The PDK used here is ASAP7 with modified .lib files: the timing, capacitance and power values were changed, while the .lef, .gds and wire RC files are unchanged. All results below are for the modified .lib, and differ from what the original PDK gives.

File: config.mk
export PLATFORM = asap7
export DESIGN_NAME = filter_frame_collector
export DESIGN_NICKNAME = d
export VERILOG_FILES = /design/src/rtl/filter_frame_collector.sv
export SDC_FILE = /design/constraint.sdc
export NUM_CORES = 1
export LEC_CHECK = 0
export ABC_AREA = 1
export BC_NLDM_LIB_FILES = /design/modified/asap7sc7p5t_AO_RVT_FF_nldm_211120.lib /design/modified/asap7sc7p5t_INVBUF_RVT_FF_nldm_220122.lib /design/modified/asap7sc7p5t_OA_RVT_FF_nldm_211120.lib /design/modified/asap7sc7p5t_SIMPLE_RVT_FF_nldm_211120.lib /design/modified/asap7sc7p5t_SEQ_RVT_FF_nldm_220123.lib
export BUFFER_PORTS_ARGS = -buffer_cell BUFx4_ASAP7_75t_R
export CORE_MARGIN = 1
export CORE_UTILIZATION = 45
export CORNER = BC
export DETAILED_ROUTE_END_ITERATION = 10
export GPL_TIMING_DRIVEN = 1
export PLACE_DENSITY_LB_ADDON = 0.3
export SYNTH_ARGS = -nofsm -noshare
export SYNTH_HDL_FRONTEND = slang
export SYNTH_SLANG_ARGS = --single-unit
export TNS_END_PERCENT = 30
File: constraint.sdc
# times in ps, capacitances in fF
create_clock -name clk -period 1210 [get_ports clk]
set_input_delay 121 -clock clk [delete_from_list [all_inputs] [get_ports clk]]
set_output_delay 121 -clock clk [all_outputs]
set_load 5 [all_outputs]
File: src/rtl/filter_frame_collector.sv
// Collects one frame of complex filter samples into a buffer, then drains it
// over a valid/ack port in bit-reversed (or natural) address order.
//
// state   | meaning
// IDLE    | waiting for a rising edge on in_ready
// CAPTURE | writing one sample per in_ready cycle until the buffer is full
// DRAIN   | presenting buffered samples to the consumer, one per transfer
module filter_frame_collector #(
  parameter int DEPTH  = 32,
  parameter int AW     = 5,
  parameter int BITREV = 1
) (
  input  logic                 clk,
  input  logic                 reset,
  input  logic signed [15:0]   in_r,
  input  logic signed [15:0]   in_i,
  input  logic                 in_ready,
  output logic signed [15:0]   dout_r,
  output logic signed [15:0]   dout_i,
  output logic                 dout_valid,
  input  logic                 dout_ack,
  output logic                 busy,
  output logic                 frame_done,
  output logic [AW-1:0]        dout_idx
);

  typedef enum logic [1:0] {IDLE, CAPTURE, DRAIN} state_t;

  state_t state, next_state;

  logic signed [15:0] mem_r [DEPTH];
  logic signed [15:0] mem_i [DEPTH];

  logic          in_ready_d;
  logic [AW-1:0] wr_ptr;
  logic [AW-1:0] rd_cnt;
  logic [AW-1:0] wr_addr;
  logic [AW-1:0] rd_next;
  logic [AW-1:0] rd_addr;
  logic          start;
  logic          wr_en;
  logic          load;
  logic          last_xfer;

  function automatic logic [AW-1:0] bitrev(input logic [AW-1:0] a);
    logic [AW-1:0] r;
    r = '0;
    for (int b = 0; b < AW; b++) r[b] = a[AW-1-b];
    return r;
  endfunction

  assign start   = in_ready && !in_ready_d;
  assign busy    = (state != IDLE);
  assign rd_addr = (BITREV != 0) ? bitrev(rd_next) : rd_next;

  always_ff @(posedge clk) begin
    if (reset) state <= IDLE;
    else       state <= next_state;
  end

  // rd_next is the count whose sample gets loaded into the output register
  // this cycle, so the read can run ahead of rd_cnt without a bubble.
  always_comb begin
    next_state = state;
    wr_en      = 1'b0;
    wr_addr    = wr_ptr;
    load       = 1'b0;
    rd_next    = rd_cnt;
    last_xfer  = 1'b0;
    case (state)
      IDLE: begin
        if (start) begin
          wr_en      = 1'b1;
          wr_addr    = '0;
          next_state = CAPTURE;
        end
      end
      CAPTURE: begin
        if (in_ready) begin
          wr_en = 1'b1;
          if (wr_ptr == AW'(DEPTH - 1)) begin
            next_state = DRAIN;
            rd_next    = '0;
          end
        end
      end
      DRAIN: begin
        if (!dout_valid) begin
          load = 1'b1;
        end else if (dout_ack) begin
          if (rd_cnt == AW'(DEPTH - 1)) begin
            last_xfer  = 1'b1;
            rd_next    = '0;
            next_state = IDLE;
          end else begin
            load    = 1'b1;
            rd_next = rd_cnt + 1'b1;
          end
        end
      end
      default: next_state = IDLE;
    endcase
  end

  // Buffer is deliberately left out of reset.
  always_ff @(posedge clk) begin
    if (wr_en && !reset) begin
      mem_r[wr_addr] <= in_r;
      mem_i[wr_addr] <= in_i;
    end
  end

  always_ff @(posedge clk) begin
    if (reset) begin
      in_ready_d <= 1'b0;
      wr_ptr     <= '0;
      rd_cnt     <= '0;
      dout_r     <= '0;
      dout_i     <= '0;
      dout_idx   <= '0;
      dout_valid <= 1'b0;
      frame_done <= 1'b0;
    end else begin
      in_ready_d <= in_ready;
      frame_done <= last_xfer;
      rd_cnt     <= rd_next;
      if (wr_en) wr_ptr <= wr_addr + 1'b1;
      if (load) begin
        dout_r     <= mem_r[rd_addr];
        dout_i     <= mem_i[rd_addr];
        dout_idx   <= rd_addr;
        dout_valid <= 1'b1;
      end else if (last_xfer) begin
        dout_valid <= 1'b0;
      end
    end
  end

endmodule

File: asap7_excerpts/config.mk
# From asap7/config.mk (excerpt)
# The design's config.mk overrides what is set with ?=.
export DONT_USE_CELLS          = *x1p*_ASAP7* *xp*_ASAP7*
export DONT_USE_CELLS          += SDF* ICG*
export IO_PLACER_H             ?= M4
export IO_PLACER_V             ?= M5
export MIN_ROUTING_LAYER       ?= M2
export MIN_CLK_ROUTING_LAYER   ?= M4
export MAX_ROUTING_LAYER       ?= M7
File: asap7_excerpts/tech.lef
# From asap7/lef/asap7_tech_1x_201209.lef (excerpt)
LAYER M1
  TYPE ROUTING ;
  DIRECTION VERTICAL ;
  PITCH 0.036 ;
  WIDTH 0.018 ;
END M1
LAYER M2
  TYPE ROUTING ;
  DIRECTION HORIZONTAL ;
  WIDTH 0.018 ;
  PITCH 0.045 0.036 ;
END M2
LAYER M3
  TYPE ROUTING ;
  DIRECTION VERTICAL ;
  PITCH 0.036 ;
  WIDTH 0.018 ;
END M3
LAYER M4
  TYPE ROUTING ;
  DIRECTION HORIZONTAL ;
  PITCH 0.048 ;
  WIDTH 0.024 ;
END M4
LAYER M5
  TYPE ROUTING ;
  DIRECTION VERTICAL ;
  PITCH 0.048 ;
  WIDTH 0.024 ;
END M5
LAYER M6
  TYPE ROUTING ;
  DIRECTION HORIZONTAL ;
  PITCH 0.064 ;
  WIDTH 0.032 ;
END M6
LAYER M7
  TYPE ROUTING ;
  DIRECTION VERTICAL ;
  PITCH 0.064 ;
  WIDTH 0.032 ;
  TYPE ROUTING ;
  DIRECTION VERTICAL ;
END M7
# From asap7/lef/asap7sc7p5t_28_R_1x_220121a.lef (excerpt)
SITE asap7sc7p5t
  CLASS CORE ;
  SIZE 0.054 BY 0.270 ;
END asap7sc7p5t
File: asap7_excerpts/setRC.tcl
# From asap7/setRC.tcl (excerpt)
# Resistance in kohm and capacitance in fF, per um of wire. Final timing uses extracted values instead.
set_layer_rc -layer M2 -resistance 4.62311E-02 -capacitance 1.84542E-01
set_layer_rc -layer M3 -resistance 3.63251E-02 -capacitance 1.53955E-01
set_layer_rc -layer M4 -resistance 2.03083E-02 -capacitance 1.89434E-01
set_layer_rc -layer M5 -resistance 1.93005E-02 -capacitance 1.71593E-01
set_layer_rc -layer M6 -resistance 1.18619E-02 -capacitance 1.76146E-01
set_layer_rc -layer M7 -resistance 1.25311E-02 -capacitance 1.47030E-01
set_wire_rc -signal -resistance 3.23151E-02 -capacitance 1.73323E-01
set_wire_rc -clock -resistance 5.13971E-02 -capacitance 1.44549E-01
File: asap7_excerpts/modified/cells.lib
/* modified .lib: these are not the original PDK's values */
/* Excerpt of the modified library that the flow read. It holds, for a selection of cell families,
   the type with the most total area after synthesis of run 1. It also covers part of the worst
   setup path after layout of run 1. Delay tables are given for some arcs of that path, cut to the
   rows and columns near its slews and loads. Of an arc's conditions, only those that set its delay
   on the path are kept. The other tables are samples, cut to their first index points. All files
   have the units and conditions of the first. Everything else is left out. */
/* /design/modified/asap7sc7p5t_AO_RVT_FF_nldm_211120.lib (modified) */
library (asap7sc7p5t_AO_RVT_FF_nldm_211120) {
  delay_model : table_lookup;
  capacitive_load_unit (1,ff);
  leakage_power_unit : "1pW";
  time_unit : "1ps";
  voltage_unit : "1V";
  input_threshold_pct_fall : 50;
  input_threshold_pct_rise : 50;
  nom_voltage : 0.77;
  output_threshold_pct_fall : 50;
  output_threshold_pct_rise : 50;
  slew_lower_threshold_pct_fall : 10;
  slew_lower_threshold_pct_rise : 10;
  slew_upper_threshold_pct_fall : 90;
  slew_upper_threshold_pct_rise : 90;
  lu_table_template (delay_template_7x7_x1) {
    variable_1 : input_net_transition;
    variable_2 : total_output_net_capacitance;
  }
  power_lut_template (power_template_7x7_x1) {
    variable_1 : input_transition_time;
    variable_2 : total_output_net_capacitance;
  }
  cell (AO21x1_ASAP7_75t_R) {
    area : 0.08748;
    leakage_power () {
      value : 52.4897;
    }
    pin (Y) {
      direction : output;
      function : "(A1 * A2) + (B)";
      internal_power () {
        related_pin : "B";
        when : "(!A1 * !A2)";
        rise_power (power_template_7x7_x1) {
          index_1 ("5, 10");
          index_2 ("0.72, 1.44, 2.88");
          values ( \
            "0.132037, 0.138248, 0.143635", \
            "0.125697, 0.130808, 0.136384" \
          );
        }
      }
    }
    pin (A1) {
      direction : input;
      capacitance : 0.837011;
      rise_capacitance : 0.837011;
      fall_capacitance : 0.825656;
    }
    pin (A2) {
      direction : input;
      capacitance : 0.856134;
      rise_capacitance : 0.856134;
      fall_capacitance : 0.855901;
    }
    pin (B) {
      direction : input;
      capacitance : 0.856525;
      rise_capacitance : 0.846204;
      fall_capacitance : 0.856525;
    }
  }
  cell (AOI21x1_ASAP7_75t_R) {
    area : 0.11664;
    pin (Y) {
      direction : output;
      function : "(!A1 * !B) + (!A2 * !B)";
      timing () {
        related_pin : "A2";
        timing_sense : negative_unate;
        timing_type : combinational;
        cell_rise (delay_template_7x7_x1) {
          index_1 ("40, 80, 160");
          index_2 ("0.72, 1.44, 2.88");
          values ( \
            "17.143, 20.5772, 26.6246", \
            "22.103, 26.4497, 34.0167", \
            "29.7757, 35.2814, 44.6112" \
          );
        }
      }
      timing () {
        related_pin : "B";
        timing_sense : negative_unate;
        timing_type : combinational;
        when : "(A1 * !A2)";
        cell_rise (delay_template_7x7_x1) {
          index_1 ("160, 320");
          index_2 ("1.44, 2.88, 5.76");
          values ( \
            "39.4677, 51.1325, 70.4239", \
            "53.2636, 68.1782, 93.0787" \
          );
        }
      }
    }
    pin (A1) {
      direction : input;
      capacitance : 1.67372;
      rise_capacitance : 1.65143;
      fall_capacitance : 1.67372;
    }
    pin (A2) {
      direction : input;
      capacitance : 1.47119;
      rise_capacitance : 1.46993;
      fall_capacitance : 1.47119;
    }
    pin (B) {
      direction : input;
      capacitance : 1.67619;
      rise_capacitance : 1.67619;
      fall_capacitance : 1.67283;
    }
  }
}
/* /design/modified/asap7sc7p5t_INVBUF_RVT_FF_nldm_220122.lib (modified) */
library (asap7sc7p5t_INVBUF_RVT_FF_nldm_211120) {
  lu_table_template (delay_template_7x7_x1) {
    variable_1 : input_net_transition;
    variable_2 : total_output_net_capacitance;
  }
  cell (BUFx2_ASAP7_75t_R) {
    area : 0.0729;
    leakage_power () {
      value : 95.6765;
    }
    pin (Y) {
      direction : output;
      function : "A";
    }
    pin (A) {
      direction : input;
      capacitance : 0.594353;
      rise_capacitance : 0.594353;
      fall_capacitance : 0.594007;
    }
  }
  cell (BUFx3_ASAP7_75t_R) {
    area : 0.08748;
    pin (Y) {
      direction : output;
      function : "A";
      timing () {
        related_pin : "A";
        timing_sense : positive_unate;
        timing_type : combinational;
        cell_fall (delay_template_7x7_x1) {
          index_1 ("20, 40, 80, 160, 320");
          index_2 ("23.04, 46.08, 92.16");
          values ( \
            "55.7947, 84.2334, 141.01", \
            "63.6976, 92.1513, 148.866", \
            "74.7508, 103.27, 159.792", \
            "90.1473, 118.47, 175.081", \
            "112.915, 141.284, 197.922" \
          );
        }
      }
    }
    pin (A) {
      direction : input;
      capacitance : 0.714318;
      rise_capacitance : 0.714167;
      fall_capacitance : 0.714318;
    }
  }
  cell (INVx1_ASAP7_75t_R) {
    area : 0.04374;
    leakage_power () {
      value : 31.6377;
    }
    pin (Y) {
      direction : output;
      function : "!A";
      timing () {
        related_pin : "A";
        timing_sense : negative_unate;
        timing_type : combinational;
        cell_rise (delay_template_7x7_x1) {
          index_1 ("5, 10, 20");
          index_2 ("0.72, 1.44, 2.88");
          values ( \
            "6.17767, 8.52665, 13.1263", \
            "7.93568, 10.5269, 15.1058", \
            "10.4236, 13.8655, 19.2892" \
          );
        }
      }
    }
    pin (A) {
      direction : input;
      capacitance : 0.834134;
      rise_capacitance : 0.834087;
      fall_capacitance : 0.834134;
    }
  }
}
/* /design/modified/asap7sc7p5t_OA_RVT_FF_nldm_211120.lib (modified) */
library (asap7sc7p5t_OA_RVT_FF_nldm_211120) {
  lu_table_template (delay_template_7x7_x1) {
    variable_1 : input_net_transition;
    variable_2 : total_output_net_capacitance;
  }
  cell (OAI21x1_ASAP7_75t_R) {
    area : 0.11664;
    leakage_power () {
      value : 58.6077;
    }
    pin (Y) {
      direction : output;
      function : "(!A1 * !A2) + (!B)";
      timing () {
        related_pin : "A1";
        timing_sense : negative_unate;
        timing_type : combinational;
        cell_rise (delay_template_7x7_x1) {
          index_1 ("5, 10, 20");
          index_2 ("0.72, 1.44, 2.88");
          values ( \
            "11.5124, 14.4055, 20.003", \
            "13.7856, 16.6333, 22.2479", \
            "17.5793, 21.1015, 27.1158" \
          );
        }
      }
    }
    pin (A1) {
      direction : input;
      capacitance : 1.36313;
      rise_capacitance : 1.36313;
      fall_capacitance : 1.34741;
    }
    pin (A2) {
      direction : input;
      capacitance : 1.18681;
      rise_capacitance : 1.18537;
      fall_capacitance : 1.18681;
    }
    pin (B) {
      direction : input;
      capacitance : 1.51678;
      rise_capacitance : 1.5161;
      fall_capacitance : 1.51678;
    }
  }
}
/* /design/modified/asap7sc7p5t_SIMPLE_RVT_FF_nldm_211120.lib (modified) */
library (asap7sc7p5t_SIMPLE_RVT_FF_nldm_250407) {
  lu_table_template (delay_template_7x7) {
    variable_1 : input_net_transition;
    variable_2 : total_output_net_capacitance;
  }
  power_lut_template (power_template_7x7) {
    variable_1 : input_transition_time;
    variable_2 : total_output_net_capacitance;
  }
  cell (AND2x2_ASAP7_75t_R) {
    area : 0.08748;
    cell_leakage_power : 123.376;
    leakage_power () {
      value : 123.376;
    }
    pin (Y) {
      direction : output;
      function : "(A * B)";
      timing () {
        related_pin : "A";
        timing_sense : positive_unate;
        timing_type : combinational;
        cell_rise (delay_template_7x7) {
          index_1 ("5, 10");
          index_2 ("1.44, 2.88, 5.76");
          values ( \
            "21.1101, 24.7248, 30.9601", \
            "22.5192, 26.1304, 32.3575" \
          );
        }
      }
    }
    pin (A) {
      direction : input;
      capacitance : 0.661667;
      rise_capacitance : 0.661667;
      fall_capacitance : 0.648456;
    }
    pin (B) {
      direction : input;
      capacitance : 0.675103;
      rise_capacitance : 0.674083;
      fall_capacitance : 0.675103;
    }
  }
  cell (NAND2x1_ASAP7_75t_R) {
    area : 0.08748;
    cell_leakage_power : 56.9578;
    leakage_power () {
      value : 56.9578;
    }
    pin (Y) {
      direction : output;
      function : "(!A) + (!B)";
      timing () {
        related_pin : "B";
        timing_sense : negative_unate;
        timing_type : combinational;
        cell_rise (delay_template_7x7) {
          index_1 ("20, 40, 80");
          index_2 ("1.44, 2.88");
          values ( \
            "17.0772, 22.9622", \
            "22.5967, 30.3225", \
            "30.682, 40.81" \
          );
        }
        cell_fall (delay_template_7x7) {
          index_1 ("40, 80");
          index_2 ("0.72, 1.44, 2.88");
          values ( \
            "11.9884, 16.3296, 23.1294", \
            "13.9549, 19.5632, 28.6834" \
          );
        }
      }
    }
    pin (A) {
      direction : input;
      capacitance : 1.1653;
      rise_capacitance : 1.1653;
      fall_capacitance : 1.12893;
    }
    pin (B) {
      direction : input;
      capacitance : 1.16699;
      rise_capacitance : 1.16526;
      fall_capacitance : 1.16699;
    }
  }
  cell (NOR2x1_ASAP7_75t_R) {
    area : 0.08748;
    cell_leakage_power : 62.3871;
    leakage_power () {
      value : 62.3871;
    }
    pin (Y) {
      direction : output;
      function : "(!A * !B)";
      timing () {
        related_pin : "A";
        timing_sense : negative_unate;
        timing_type : combinational;
        cell_rise (delay_template_7x7) {
          index_1 ("5, 10, 20");
          index_2 ("0.72, 1.44, 2.88");
          values ( \
            "10.0907, 12.9001, 18.395", \
            "11.9032, 14.8023, 20.3247", \
            "14.2383, 17.6948, 23.8311" \
          );
        }
      }
      internal_power () {
        related_pin : "B";
        rise_power (power_template_7x7) {
          index_1 ("5, 10, 20");
          index_2 ("0.72, 1.44, 2.88");
          values ( \
            "0.472049, 0.482958, 0.491732", \
            "0.45992, 0.468967, 0.48089", \
            "0.457777, 0.462367, 0.469971" \
          );
        }
      }
    }
    pin (A) {
      direction : input;
      capacitance : 1.66684;
      rise_capacitance : 1.61071;
      fall_capacitance : 1.66684;
    }
    pin (B) {
      direction : input;
      capacitance : 1.68941;
      rise_capacitance : 1.68941;
      fall_capacitance : 1.68641;
    }
  }
  cell (OR2x2_ASAP7_75t_R) {
    area : 0.08748;
    cell_leakage_power : 104.663;
    leakage_power () {
      value : 104.663;
    }
    pin (Y) {
      direction : output;
      function : "(A) + (B)";
    }
    pin (A) {
      direction : input;
      capacitance : 0.643013;
      rise_capacitance : 0.628892;
      fall_capacitance : 0.643013;
    }
    pin (B) {
      direction : input;
      capacitance : 0.640687;
      rise_capacitance : 0.640687;
      fall_capacitance : 0.640048;
    }
  }
  cell (OR3x1_ASAP7_75t_R) {
    area : 0.08748;
    pin (Y) {
      direction : output;
      function : "(A) + (B) + (C)";
      timing () {
        related_pin : "A";
        timing_sense : positive_unate;
        timing_type : combinational;
        cell_fall (delay_template_7x7) {
          index_1 ("20, 40, 80, 160");
          index_2 ("2.88, 5.76");
          values ( \
            "27.4469, 34.4707", \
            "31.8649, 39.0309", \
            "38.2367, 45.4313", \
            "48.1552, 55.4292" \
          );
        }
      }
    }
    pin (A) {
      direction : input;
      capacitance : 0.732138;
      rise_capacitance : 0.732138;
      fall_capacitance : 0.730763;
    }
    pin (B) {
      direction : input;
      capacitance : 0.686769;
      rise_capacitance : 0.673635;
      fall_capacitance : 0.686769;
    }
    pin (C) {
      direction : input;
      capacitance : 0.72382;
      rise_capacitance : 0.709143;
      fall_capacitance : 0.72382;
    }
  }
}
/* /design/modified/asap7sc7p5t_SEQ_RVT_FF_nldm_220123.lib (modified) */
library (asap7sc7p5t_SEQ_RVT_FF_nldm_220123) {
  lu_table_template (delay_template_7x7) {
    variable_1 : input_net_transition;
    variable_2 : total_output_net_capacitance;
  }
  power_lut_template (passive_power_template_7x1) {
    variable_1 : input_transition_time;
  }
  cell (DFFHQNx1_ASAP7_75t_R) {
    area : 0.2916;
    leakage_power () {
      value : 162.754;
    }
    pin (QN) {
      direction : output;
      function : "IQN";
      timing () {
        related_pin : "CLK";
        timing_sense : non_unate;
        timing_type : rising_edge;
        cell_fall (delay_template_7x7) {
          index_1 ("20, 40, 80");
          index_2 ("5.76, 11.52, 23.04");
          values ( \
            "74.8935, 95.1602, 132.485", \
            "80.2635, 100.516, 137.859", \
            "87.3582, 107.588, 144.958" \
          );
        }
      }
    }
    pin (CLK) {
      direction : input;
      capacitance : 0.615972;
      rise_capacitance : 0.61059;
      fall_capacitance : 0.615972;
      internal_power () {
        when : "(!D * !QN)";
        fall_power (passive_power_template_7x1) {
          index_1 ("5, 10");
          values ( \
            "0.795632, 0.78921" \
          );
        }
      }
    }
    pin (D) {
      direction : input;
      capacitance : 0.733193;
      rise_capacitance : 0.733193;
      fall_capacitance : 0.730722;
    }
    ff (IQN,IQNN) {
      clocked_on : "CLK";
      next_state : "!D";
    }
  }
}
(results with the modified .lib)
; Word-level counts from Yosys, hierarchy flattened
; Memories as Yosys holds them, arrays and structs flattened. A register that Yosys moved wholly into a read port is not among the register bits.
; Cells that the tools add are included.
[word_totals]
ram_bits = 1024
mem_count = 2
register_bits = 20
out_inout_bits = 40
word_cells = 59
[mem_list]
columns = name, words, word_bits, read_ports, rd_clocked_by_memory_dff, wr, line
row1 = mem_i, 32, 16, 1, 1, 1, 32  ; logic signed [15:0] mem_i [DEPTH];
row2 = mem_r, 32, 16, 1, 1, 1, 31  ; logic signed [15:0] mem_r [DEPTH];
[classes]
n_eq_ne = 10
n_addsub = 2
n_reduce_logical = 8
mux = 30
[op_table]
columns = operator, count
row1 = 5-bit 2-to-1 mux, 7
row2 = 1-bit 2-to-1 mux, 14
row3 = 2-bit 2-to-1 mux, 6
row4 = "2-bit inequality test, second input constant", 6
row5 = "5-bit by 1-bit adder with 5-bit output, second input constant", 2
row6 = "5-bit == test, second input constant", 2
row7 = 5-bit case mux with 2 select lines, 1
row8 = 2-bit case mux with 3 select lines, 1
row9 = 6-bit AND reduction, 1
row10 = 2-bit nonzero test, 2
row11 = "2-bit by 1-bit == test with 1-bit output, second input constant", 1
row12 = "2-bit == test, second input constant", 1
row13 = 1-bit logical AND, 2
row14 = 1-bit logical NOT, 2
row15 = 2-bit logical NOT, 1
row16 = 1-bit case mux with 2 select lines, 1

; Logic depth before layout (Yosys ltp)
; Gate-level depths: netlist of run 1.
[logic_depth]
depth_word = 7
depth_mapped = 16
mapped_depth_nobuf = 14

; Worst setup path before layout of run 1
; No wires, ideal clock.
[synth_path]
path_kind = input -> register
start = input port in_ready
end = memory mem_i[4][10]
slack_ps = 746.8
required_ps = 1194.9
n_path_buf = 2
path_stages = 11
arrival_time_ps = 448.1
setup_time_ps = 15.1
path_cell_list = AND4x2 -> INVx3 -> AND2x4 -> NOR2x2 -> INVx2 -> OR2x2 -> BUFx12f -> NOR2x2 -> BUFx12f -> NOR2x1 -> AO21x1
[synth_between]
elab_chain_cells = 6
[synth_rtl]
columns = item, line
row1 = from (decl), 17  ; input logic in_ready,
row2 = 1-bit logical AND, 52  ; assign start = in_ready && !in_ready_d;
row3 = 1-bit 2-to-1 mux, 72  ; if (start) begin
row4 = 1-bit case mux with 2 select lines, 70  ; case (state)
row5 = 1-bit logical AND, 107  ; if (wr_en && !reset) begin
row6 = 1-bit 2-to-1 mux, 107
row7 = 1-bit 2-to-1 mux (not written as such), 109  ; mem_i[wr_addr] <= in_i;
row8 = to (decl), 32
; Parallel ways exist; a longest one is shown, timed or not.

; Worst setup path after layout of run 1
[layout_path]
start = register wr_ptr[0]
end = register dout_i[15], read port of mem_i
[layout_between]
elab_chain_cells = 4
[layout_rtl]
columns = item, line
row1 = from (decl), 35  ; logic [AW-1:0] wr_ptr;
row2 = from (signal assigned), 127  ; if (wr_en) wr_ptr <= wr_addr + 1'b1;
row3 = 5-bit == test, 81  ; if (wr_ptr == AW'(DEPTH - 1)) begin
row4 = 5-bit 2-to-1 mux, 81
row5 = 5-bit 2-to-1 mux, 79  ; if (in_ready) begin
row6 = 5-bit case mux with 2 select lines, 70
row7 = to (decl), 19  ; output logic signed [15:0] dout_i,
; No other way between the ends.
; A chain may end at the register's enable or synchronous reset.

; Cells and area after synthesis of run 1, for the excerpt's cell types
[synth_cell_usage]
columns = cell_type, count, area_um2
row1 = DFFHQNx1, 1076, 313.762
row2 = AO21x1, 1106, 96.753
row3 = NOR2x1, 1068, 93.429
row4 = AOI21x1, 542, 63.219
row5 = OAI21x1, 325, 37.908
row6 = NAND2x1, 395, 34.555
row7 = OR2x2, 331, 28.956
row8 = AND2x2, 300, 26.244
row9 = BUFx2, 281, 20.485
row10 = BUFx3, 126, 11.022
row11 = INVx1, 248, 10.848
row12 = OR3x1, 35, 3.062
row13 = other types (21), 257, 32.849
row14 = all cells, 6090, 773.090

; Worst setup path after layout of run 1, arc by arc
; Loads are pin plus wire capacitance. Wire resistance can move a delay away from a plain table lookup.
[layout_launch]
path_kind = register -> register
launch_clk_at_ps = 141.7
[layout_arcs]
columns = cell_type, pins, edge_in_out, wire_delay_in_ps, in_slew_ps, load_fF, cell_delay_ps, out_arrival_ps
row1 = DFFHQNx1, CLK->QN, rise->fall, 0.0, 24.3, 6.79, 79.3, 221.0
row2 = OR3x1, A->Y, fall->fall, 0.9, 61.3, 3.68, 37.1, 259.0
row3 = OR3x1, C->Y, fall->fall, 0.3, 23.4, 4.71, 32.3, 291.5
row4 = NAND2x1, B->Y, fall->rise, 0.3, 28.2, 1.57, 19.9, 311.7
row5 = AOI21x1, A2->Y, rise->fall, 0.1, 23.6, 5.59, 25.2, 337.1
row6 = BUFx3, A->Y, fall->fall, 0.3, 40.4, 49.18, 79.5, 416.9
row7 = BUFx6f, A->Y, fall->fall, 30.1, 176.2, 59.13, 71.1, 518.0
row8 = BUFx3, A->Y, fall->fall, 63.1, 214.6, 49.73, 113.2, 694.3
row9 = AOI21x1, B->Y, fall->rise, 33.2, 184.7, 1.59, 42.8, 770.4
row10 = AOI21x1, A2->Y, rise->fall, 0.1, 52.8, 1.73, 18.2, 788.7
row11 = AOI21x1, A1->Y, fall->rise, 0.1, 45.9, 1.25, 18.7, 807.5
row12 = NAND2x1, B->Y, rise->fall, 0.1, 46.9, 1.14, 15.0, 822.6
row13 = NAND2x1, A->Y, fall->rise, 0.0, 20.4, 2.18, 22.3, 844.9
row14 = AOI21x1, A2->Y, rise->fall, 0.5, 27.1, 1.51, 14.3, 859.7
row15 = AOI21x1, A2->Y, fall->rise, 0.1, 49.9, 0.86, 19.1, 878.8
[layout_path_end]
arrival_time_ps = 878.9
required_ps = 1327.8
slack_ps = 448.9

(results with the modified .lib)
==> impl_metrics.json, run 1 <==
{
  "status": "finished, final reports clean",
  "grt_pass1_vias": 43366,
  "cts_made_buffers": 57,
  "ant_nets": 0,
  "setup_viol": 0,
  "hold_path_class": "input pin to register",
  "fin_ws_ps": 449,
  "cts_tree": "built",
  "postSynthNetCount": 6126,
  "hold_viol_final": 0,
  "yosys_register_bits": 1076,
  "synthesis.instances": 6090,
  "p_sw_share_pct": 28.0,
  "crit_end": "dout_i[15]",
  "max_stage_delay_ps": 113,
  "stdcell_area_sq_um": 774,
  "worst_setup_path_end_kind": "register",
  "critPathLaunch": "wr_ptr[0]",
  "synthesis.area_sq_um": 773,
  "powerDensity_nw_per_um2": 3920,
  "max_slew_margin_pct": 11.8,
  "portBuffers": 75,
  "crit_arrival_ps": 879,
  "intPower_mw": 2.18,
  "grt_max_degree": 89,
  "async_reset_ff_share_pct": 0,
  "gp_congestion": 0.554,
  "yosys_warnings": 1,
  "dieArea_sq_um": 1890,
  "critPathKind": "register to register",
  "synth_cell_type_count": 33,
  "p_switching_uw": 850,
  "power_mw": 3.04,
  "p_seq_share_pct": 57.3,
  "clock_latency_ps": 144,
  "drc": 0,
  "clock_power_share_pct": 29.0,
  "crit_fanout": 38,
  "initialDrtViolationCount": 898,
  "yosysMostFrequentCell": "AO21x1",
  "initial_utilization_pct": 45.2,
  "vias": 49267,
  "ios": 76,
  "cts-root-buf": "BUFx8",
  "clock_path_buffers": 3,
  "fp.dieH_um": 43.4,
  "r2r-start": "wr_ptr[0]",
  "p_comb_share_pct": 13.6,
  "crit_buf_inv": 3,
  "required_ps": 1328,
  "r2r-end": "dout_i[15]",
  "yosysSeqAreaShare_pct": 40.6,
  "worst-path-stages": 14,
  "timing.critical_path.slowest_stage_cell": "BUFx3",
  "fin_crit_sh_pct": 62.9,
  "min_period_ps": 761,
  "syn_area_per_cell_sq_um": 0.127,
  "dr.pass1.iters": 5,
  "fillers": 8353,
  "synthTopCellsByCount": "AO21x1, DFFHQNx1, NOR2x1, AOI21x1, NAND2x1",
  "crit_family": "buffers and inverters",
  "finalNetCount": 5802,
  "cts_sinks": 1076,
  "wl_per_cell_um": 2.81,
  "synth_top_area_cell": "DFFHQNx1",
  "wl_mm": 17.4,
  "drive_gt1_share_pct": 16.8,
  "cp_common_cell": "AOI21x1",
  "overflow": 0,
  "synthFlopType": "DFFHQNx1",
  "cp-start-kind": "register",
  "achievable-frequency_mhz": 1310,
  "cap_violations": 0,
  "place_area_sq_um": 752,
  "dp.final_hpwl_mm": 9.96,
  "worstPathCellList": "OR3x1 > OR3x1 > NAND2x1 > AOI21x1 > BUFx3 > BUFx6f > BUFx3 > AOI21x1 > AOI21x1 > AOI21x1 > NAND2x1 > NAND2x1 > AOI21x1 > AOI21x1",
  "clk_pin_slew_ps": 24,
  "skew_ps": 15.1,
  "worstMarginPinSlew_ps": 282,
  "p_leak_nw": 533,
  "reg2reg_depth": 14,
  "hold_start": "in_ready",
  "syn2layout_area_growth_pct": 0.155,
  "grt.total_usage_pct": 10.8,
  "grt_first_pass_wirelength_mm": 25.7,
  "fin_tns_setup_ps": 0,
  "peakVddDrop_mv": 1.66,
  "num_antenna_cells": 0,
  "die_w_um": 43.4,
  "via_per_inst": 7.95,
  "final_max_slew_viol_count": 0,
  "grt_setup_unrepaired": "no",
  "core_area_sq_um": 1710,
  "r2r_slack_ps": 449,
  "dp_slack_ps": 436,
  "synth_top_area_share_pct": 40.6,
  "fin_util_pct": 45.3,
  "htreeDepth": 2,
  "synth_area_leaders": "DFFHQNx1, AO21x1, NOR2x1, AOI21x1, OAI21x1",
  "rows": 153
}
[worst min path at each step]
stage,cells after the start,endpoint,slack (ps)
floorplan,2,mem_i[27][6],64
global placement,2,mem_i[27][6],66
detailed placement,2,mem_i[27][6],65
CTS,4,in_ready_d,17
global route,4,in_ready_d,23
finish,4,in_ready_d,35
[final cells by class]
class / count / area [sq um] / area share [%]
Clock inverter: 28 / 2.27 / 0.294
Timing Repair Buffer: 159 / 17.2 / 2.22
Tap cell: 383 / 11.2 / 1.44
Multi-Input combinational cell: 4218 / 398 / 51.4
Inverter: 254 / 11.8 / 1.53
Clock buffer: 76 / 20.1 / 2.59
Sequential cell: 1076 / 314 / 40.5
[cells by family (layout without fill, tap and decap cells)]
family	Yosys count	in the layout	synth area share, %
and+or+nand+nor	2193	2193	25.0
AOI/OAI and AO/OA	2025	2025	26.3
DFF	1076	1076	40.6
buffers and inverters	796	517	8.16
[per-stage QoR]
stage / hold slack [ps] / instances
3_5_place_dp: 65.3 / 6089
6_report: 34.8 / 6194
4_1_cts: 17.2 / 6194
3_3_place_gp: 65.7 / 6089
5_1_grt: 23.5 / 6194
2_1_floorplan: 64.2 / 6090
[registers in the layout, indices dropped and copies added, names as in the netlist]
signal,flops
rd_cnt,5
frame_done,1
mem_r,512
in_ready_d,1
dout_i,16
dout_r,16
dout_valid,1
wr_ptr,5
state,2
dout_idx,5
mem_i,512
[repair_timing]
item	4_1_cts	5_1_grt
setup endpoints to repair	0	0
resized for setup	0	0
hold buffers	1	0
setup buffers	0	0
hold endpoints to repair	1	0
[cells in the final DEF, fill, tap and decap left out, drive strengths merged, types with 2 or more instances in the layout]
cell     count
AO21      1106
OR3         35
AND3        31
OAI21      325
AOI21      542
DFFHQN    1076
CKINVDC      2
NOR2      1076
OA21        47
AO32         2
AND2       301
OA211        2
OR4         18
NAND2      397
INV        280
OR2        331
BUF        235
[worst reg2reg max path, stage by stage (launching register included)]
cell,delay (ps)
DFFHQNx1,79
OR3x1,38
OR3x1,33
NAND2x1,20
AOI21x1,25
BUFx3,80
BUFx6f,101
BUFx3,176
AOI21x1,76
AOI21x1,18
AOI21x1,19
NAND2x1,15
NAND2x1,22
AOI21x1,15
AOI21x1,19
[power groups by stage]
stage,Clock [mW],Combinational [mW],Sequential [mW]
6_report,0.881,0.414,1.74
5_1_grt,0.925,0.432,1.75
4_1_cts,0.888,0.414,1.74
3_5_place_dp,0,0.412,1.80
3_3_place_gp,0,0.410,1.80
2_1_floorplan,0,0.389,1.79
[layer usage]
layer  track usage [%]  routed length (um)  vias up
M1                   -                   -    19012
M2                25.2                7000    28023
M3                23.9                8930     2023
M4                1.70                1180      209
M5                1.40                 316        0
M6                   0                   0        0
M7                   0                   0        -
Note: power is estimated with default switching activity, not from simulation.
==> inputs of run 2 (changes only) <==
ABC_AREA = 0   (was 1)
clock period = 700 ps   (was 1210 ps; I/O delays follow)
(results with the modified .lib)
==> impl_metrics.json, run 2 <==
{
  "status": "finished, final reports clean",
  "place_area_sq_um": 749,
  "fin_util_pct": 46.3,
  "power_mw": 4.99,
  "worst_setup_path_end_kind": "register",
  "clock_latency_ps": 150,
  "ios": 76,
  "cap_violations": 0,
  "grt_first_pass_wirelength_mm": 30.5,
  "cp-start-kind": "register",
  "synth_cell_type_count": 44,
  "synth_area_leaders": "DFFHQNx1, AO21x1, NOR2x1, BUFx2, OA21x2",
  "yosysSeqAreaShare_pct": 41.5,
  "clock_power_share_pct": 30.7,
  "p_seq_share_pct": 57.8,
  "num_antenna_cells": 0,
  "ant_nets": 0,
  "worstPathCellList": "OR5x1 > OR4x2 > AO32x2 > AND2x6 > BUFx6f > AO21x1 > NAND2x1 > AO33x2 > OA31x2",
  "setup_viol": 0,
  "clock_path_buffers": 3,
  "achievable-frequency_mhz": 1460,
  "wl_per_cell_um": 3.68,
  "clk_pin_slew_ps": 24,
  "grt_pass1_vias": 45868,
  "dp.final_hpwl_mm": 12.6,
  "max_slew_margin_pct": 9.36,
  "synthTopCellsByCount": "AO21x1, DFFHQNx1, NOR2x1, BUFx2, OA21x2",
  "hold_slack_ps": 11.4,
  "p_leak_nw": 507,
  "worstMarginPinSlew_ps": 290,
  "multi_input_area_sq_um": 391,
  "p_sw_share_pct": 27.2,
  "dp_slack_ps": 71.5,
  "gp_congestion": 0.578,
  "yosysMostFrequentCell": "AO21x1",
  "ctsResizeCount": 0,
  "intPower_mw": 3.63,
  "cts_made_buffers": 57,
  "grt_setup_unrepaired": "no",
  "yosys_warnings": 1,
  "final_max_slew_viol_count": 0,
  "initial_utilization_pct": 45.3,
  "seqCellArea_sq_um": 314,
  "initialDrtViolationCount": 1600,
  "postSynthNetCount": 5794,
  "stdcell_area_sq_um": 774,
  "synthesis.area_sq_um": 757,
  "async_reset_ff_share_pct": 0,
  "htreeDepth": 2,
  "cts-root-buf": "BUFx8",
  "powerDensity_nw_per_um2": 6450,
  "yosys_register_bits": 1076,
  "min_period_ps": 683,
  "rows": 151,
  "syn2layout_area_growth_pct": 2.27,
  "cts_tree": "built",
  "synth_top_area_share_pct": 41.5,
  "dp.cells": 5747,
  "crit_arrival_ps": 803,
  "p_switching_mw": 1.36,
  "grt.total_usage_pct": 13.5,
  "grt_max_degree": 112,
  "synth_top_area_cell": "DFFHQNx1",
  "final_cell_mix": "AO21x1, DFFHQNx1, NOR2x1, OA21x2, AND3x1",
  "overflow": 0,
  "cts_sinks": 1076,
  "peakVddDrop_mv": 2.88,
  "dieArea_sq_um": 1850,
  "reg_top3": "mem_i (512), mem_r (512)",
  "fp.dieH_um": 43.0,
  "crit_fanout": 52,
  "required_ps": 820,
  "via_per_inst": 9.36,
  "timing.critical_path.slowest_stage_cell": "AO32x2",
  "drive_gt1_share_pct": 18.9,
  "fillers": 8024,
  "vias": 55133,
  "fin_tns_setup_ps": 0,
  "portBuffers": 75,
  "critPathKind": "register to register",
  "core_area_sq_um": 1670,
  "hold_viol_final": 0,
  "synthesis.instances": 5758,
  "wl_mm": 21.7,
  "hold_path_class": "input pin to register",
  "p_comb_share_pct": 11.6,
  "syn_area_per_cell_sq_um": 0.131,
  "skew_ps": 19.4,
  "dr.pass1.iters": 5,
  "ctsHoldBuffers": 40,
  "drc": 0,
  "fin_crit_sh_pct": 97.5,
  "fin_ws_ps": 17.3,
  "die_w_um": 43.0,
  "cts_setup_buffers": 0,
  "finalNetCount": 5504,
  "max_stage_delay_ps": 93,
  "synthFlopType": "DFFHQNx1",
  "instances_no_fill": 5891,
  "final_common_cell": "AO21x1"
}
==> run 2: area by class of cell <==
class                      instances  share of cell area, %
timing repair buffer             297                   4.03
sequential                      1076                   40.5
multi-input combinational       3926                   50.5
inverter                         110                  0.627
tap                              378                   1.42
clock buffer                      82                   2.67
clock inverter                    22                  0.226
==> run 2: worst max-delay path, delay by kind of cell (launching register included) <==
kind	cells	cell delay (ps)
AOI/OAI and AO/OA	4	203
DFF	1	87
buffers and inverters	1	80
and+or+nand+nor	4	199
==> run 2: metal layers <==
| layer | up-vias | wire (um) | track usage [%] | share of wire (%) |
|---|---|---|---|---|
| M1 | 19566 | - | - | - |
| M2 | 30824 | 8230 | 33.9 | 38 |
| M3 | 4431 | 10100 | 26.8 | 47 |
| M4 | 304 | 2920 | 3.46 | 13 |
| M5 | 8 | 410 | 1.71 | 1.9 |
| M6 | 0 | 7 | 0 | 0.032 |
| M7 | - | 0 | 0 | 0 |
==> run 2: cells by family (layout without fill, tap and decap cells) <==
kind of cell / after synthesis / in the layout / synth area share (%)
and+or+nand+nor: 1743 / 1743 / 20.6
buffers and inverters: 756 / 511 / 7.25
xor gates and xnor gates: 2 / 2 / 0.0424
DFF: 1076 / 1076 / 41.5
AOI/OAI and AO/OA: 2181 / 2181 / 30.7
==> run 2: power by group through the flow <==
stage          registers [mW]  logic, mW  clock network (mW)
6_report                 2.89      0.578                1.53
5_1_grt                  2.89      0.601                1.59
4_1_cts                  2.88      0.575                1.53
3_5_place_dp             2.99      0.567                   0
3_3_place_gp             2.99      0.565                   0
2_1_floorplan            2.97      0.519                   0
==> run 2: path summary, 6_finish.rpt <==
check / start / to / slack (ps) / cells past startpoint
max: wr_ptr[4] / dout_i[15] / 17 / 9
min: in_r[11] / mem_r[30][11] / 11 / 3
max reg2reg: wr_ptr[4] / dout_i[15] / 17 / 9
min reg2reg: mem_r[24][2] / mem_r[24][2] / 77 / 2
==> inputs of run 3 (changes only) <==
--- a/config.mk
+++ b/config.mk
@@ -15,4 +15,5 @@
 export GPL_TIMING_DRIVEN = 1
 export PLACE_DENSITY_LB_ADDON = 0.3
+export SLEW_MARGIN = 20
 export SYNTH_ARGS = -nofsm -noshare
 export SYNTH_HDL_FRONTEND = slang
==> constraint.sdc (replaced) <==
# times in ps, capacitances in fF
create_clock -name clk -period 700 [get_ports clk]
set_input_delay 35 -clock clk [delete_from_list [all_inputs] [get_ports clk]]
set_output_delay 35 -clock clk [all_outputs]
set_load 5 [all_outputs]
(results with the modified .lib)
==> impl_metrics.json, run 3 (synthesized netlist as in run 2, its figures left out) <==
{
  "critPathKind": "register to register",
  "final_max_slew_viol_count": 0,
  "r2r_slack_ps": 30,
  "finalNetCount": 5539,
  "min_path_cells": 5,
  "hold_path_class": "input pin to register",
  "gp_congestion": 0.584,
  "fin_tns_setup_ps": 0,
  "reg2reg_depth": 10,
  "max_stage_delay_ps": 97,
  "instances_no_fill": 5925,
  "place_area_sq_um": 748,
  "status": "finished, final reports clean",
  "cap_violations": 0,
  "core_area_sq_um": 1670,
  "hold_viol_final": 0,
  "required_ps": 821,
  "ctsResizeCount": 0,
  "initialDrtViolationCount": 1568,
  "fp.dieH_um": 43.0,
  "num_antenna_cells": 0,
  "cp-start-kind": "register",
  "grt_setup_unrepaired": "no",
  "clock_path_buffers": 3,
  "dr.pass1.iters": 6,
  "initial_utilization_pct": 45.3,
  "crit_fanout": 51,
  "htreeDepth": 2,
  "grt.total_usage_pct": 13.4,
  "busiest_layer": "M2",
  "crit_family": "compound AO/OA/AOI/OAI gates",
  "grt_max_degree": 115,
  "dp.cells": 5740,
  "ios": 76,
  "hold_slack_ps": 14.9,
  "drc": 0,
  "crit_buf_inv": 3,
  "worstPathCellList": "INVx1 > OR4x2 > AO32x2 > BUFx6f > BUFx6f > AO32x1 > OA22x2 > AOI221x1 > OA21x2 > OA31x2",
  "skew_ps": 19.2,
  "max_slew_margin_pct": 18.5,
  "fin_crit_sh_pct": 95.7,
  "grt_first_pass_wirelength_mm": 30.4,
  "use_m2_pct": 33.3,
  "powerDensity_nw_per_um2": 6420,
  "wl_per_cell_um": 3.64,
  "die_w_um": 43.0,
  "portBuffers": 75,
  "min_to": "dout_idx[2]",
  "rows": 151,
  "clk_pin_slew_ps": 24,
  "via_per_inst": 9.33,
  "setup_viol": 0,
  "worstMarginPinSlew_ps": 261,
  "grt_use_m3_pct": 26.9,
  "clock_latency_ps": 152,
  "cts-root-buf": "BUFx8",
  "stdcell_area_sq_um": 777,
  "p_leak_nw": 509,
  "r2r-end": "dout_i[8]",
  "wl_mm": 21.6,
  "drive_gt1_share_pct": 19.4,
  "hold_start": "dout_ack",
  "overflow": 0,
  "min_period_ps": 670,
  "syn2layout_area_growth_pct": 2.69,
  "grt_use_m4_pct": 3.57,
  "cp_common_cell": "BUFx6f",
  "worst_setup_path_end_kind": "register",
  "peakVddDrop_mv": 2.84,
  "grt_pass1_vias": 45993,
  "crit_arrival_ps": 791,
  "final_common_cell": "AO21x1",
  "achievable-frequency_mhz": 1490,
  "cts_made_buffers": 57,
  "r2r-start": "state[1]",
  "vias": 55262,
  "cts_sinks": 1076,
  "final_cell_mix": "AO21x1, DFFHQNx1, NOR2x1, OA21x2, AND3x1",
  "dieArea_sq_um": 1850,
  "ant_nets": 0,
  "timing.critical_path.slowest_stage_cell": "DFFHQNx1",
  "cts_tree": "built",
  "reg_top3": "mem_i (512), mem_r (512)",
  "dp.final_hpwl_mm": 12.6
}
run 3: cell count changes in the layout (fill, tap and decap cells not counted), moves of 2 or more:
cell	previous run	this run
BUFx16f	54	56
BUFx2	40	76
BUFx3	102	104
BUFx4f	8	11
BUFx6f	80	71
BUFx4	90	83
INVx5	1	3
run 3: worst min-delay path, stage by stage:
cell,delay (ps)
BUFx2,16
BUFx4,34
AO21x1,33
AO21x1,23
OA211x2,36
run 3: worst max path at each step:
stage | cells after the start | end | slack (ps) | startpoint
floorplan | 10 | dout_r[3] | 232 | dout_valid
CTS | 9 | dout_i[2] | 66 | state[0]
finish | 10 | dout_i[8] | 30 | state[1]
global placement | 9 | dout_i[11] | 86 | state[1]
detailed placement | 9 | dout_i[11] | 81 | state[1]
global route | 10 | dout_i[8] | 26 | state[1]
run 3: repair_timing:
item | CTS | global route
endpoints found under the hold margin | 1040 | 0
setup buffers | 0 | 0
hold buffers | 76 | 0
setup endpoints to repair | 0 | 0
run 3: layout make-up:
class / instances / area, sq um
clock inverter: 27 / 2.71
tap: 378 / 11.0
clock buffer: 76 / 19.7
sequential: 1076 / 314
fill: 8006 / 894
multi-input combinational: 3926 / 391
timing repair buffer: 332 / 34.4
inverter: 110 / 4.86
run 3: power breakdown:
group / total (mW) / internal (mW) / switching [mW]
sequential: 2.88 / 2.74 / 0.142
clock: 1.52 / 0.567 / 0.957
combinational: 0.582 / 0.305 / 0.277
run 3: stage by stage:
step	setup slack (ps)	power [mW]	util, %
final	29.8	4.99	46.5
after global routing	26.5	5.08	46.5
after floorplan	232	3.49	-
after global placement	86.5	3.55	44.7
after detailed placement	80.9	3.55	44.7
after CTS	65.8	4.98	46.4
run 3: metal layers:
layer,routed length [um],part of all wire [%]
M5,394,1.8
M3,10200,47
M6,10,0.046
M4,2830,13
M7,0,0
M2,8140,38
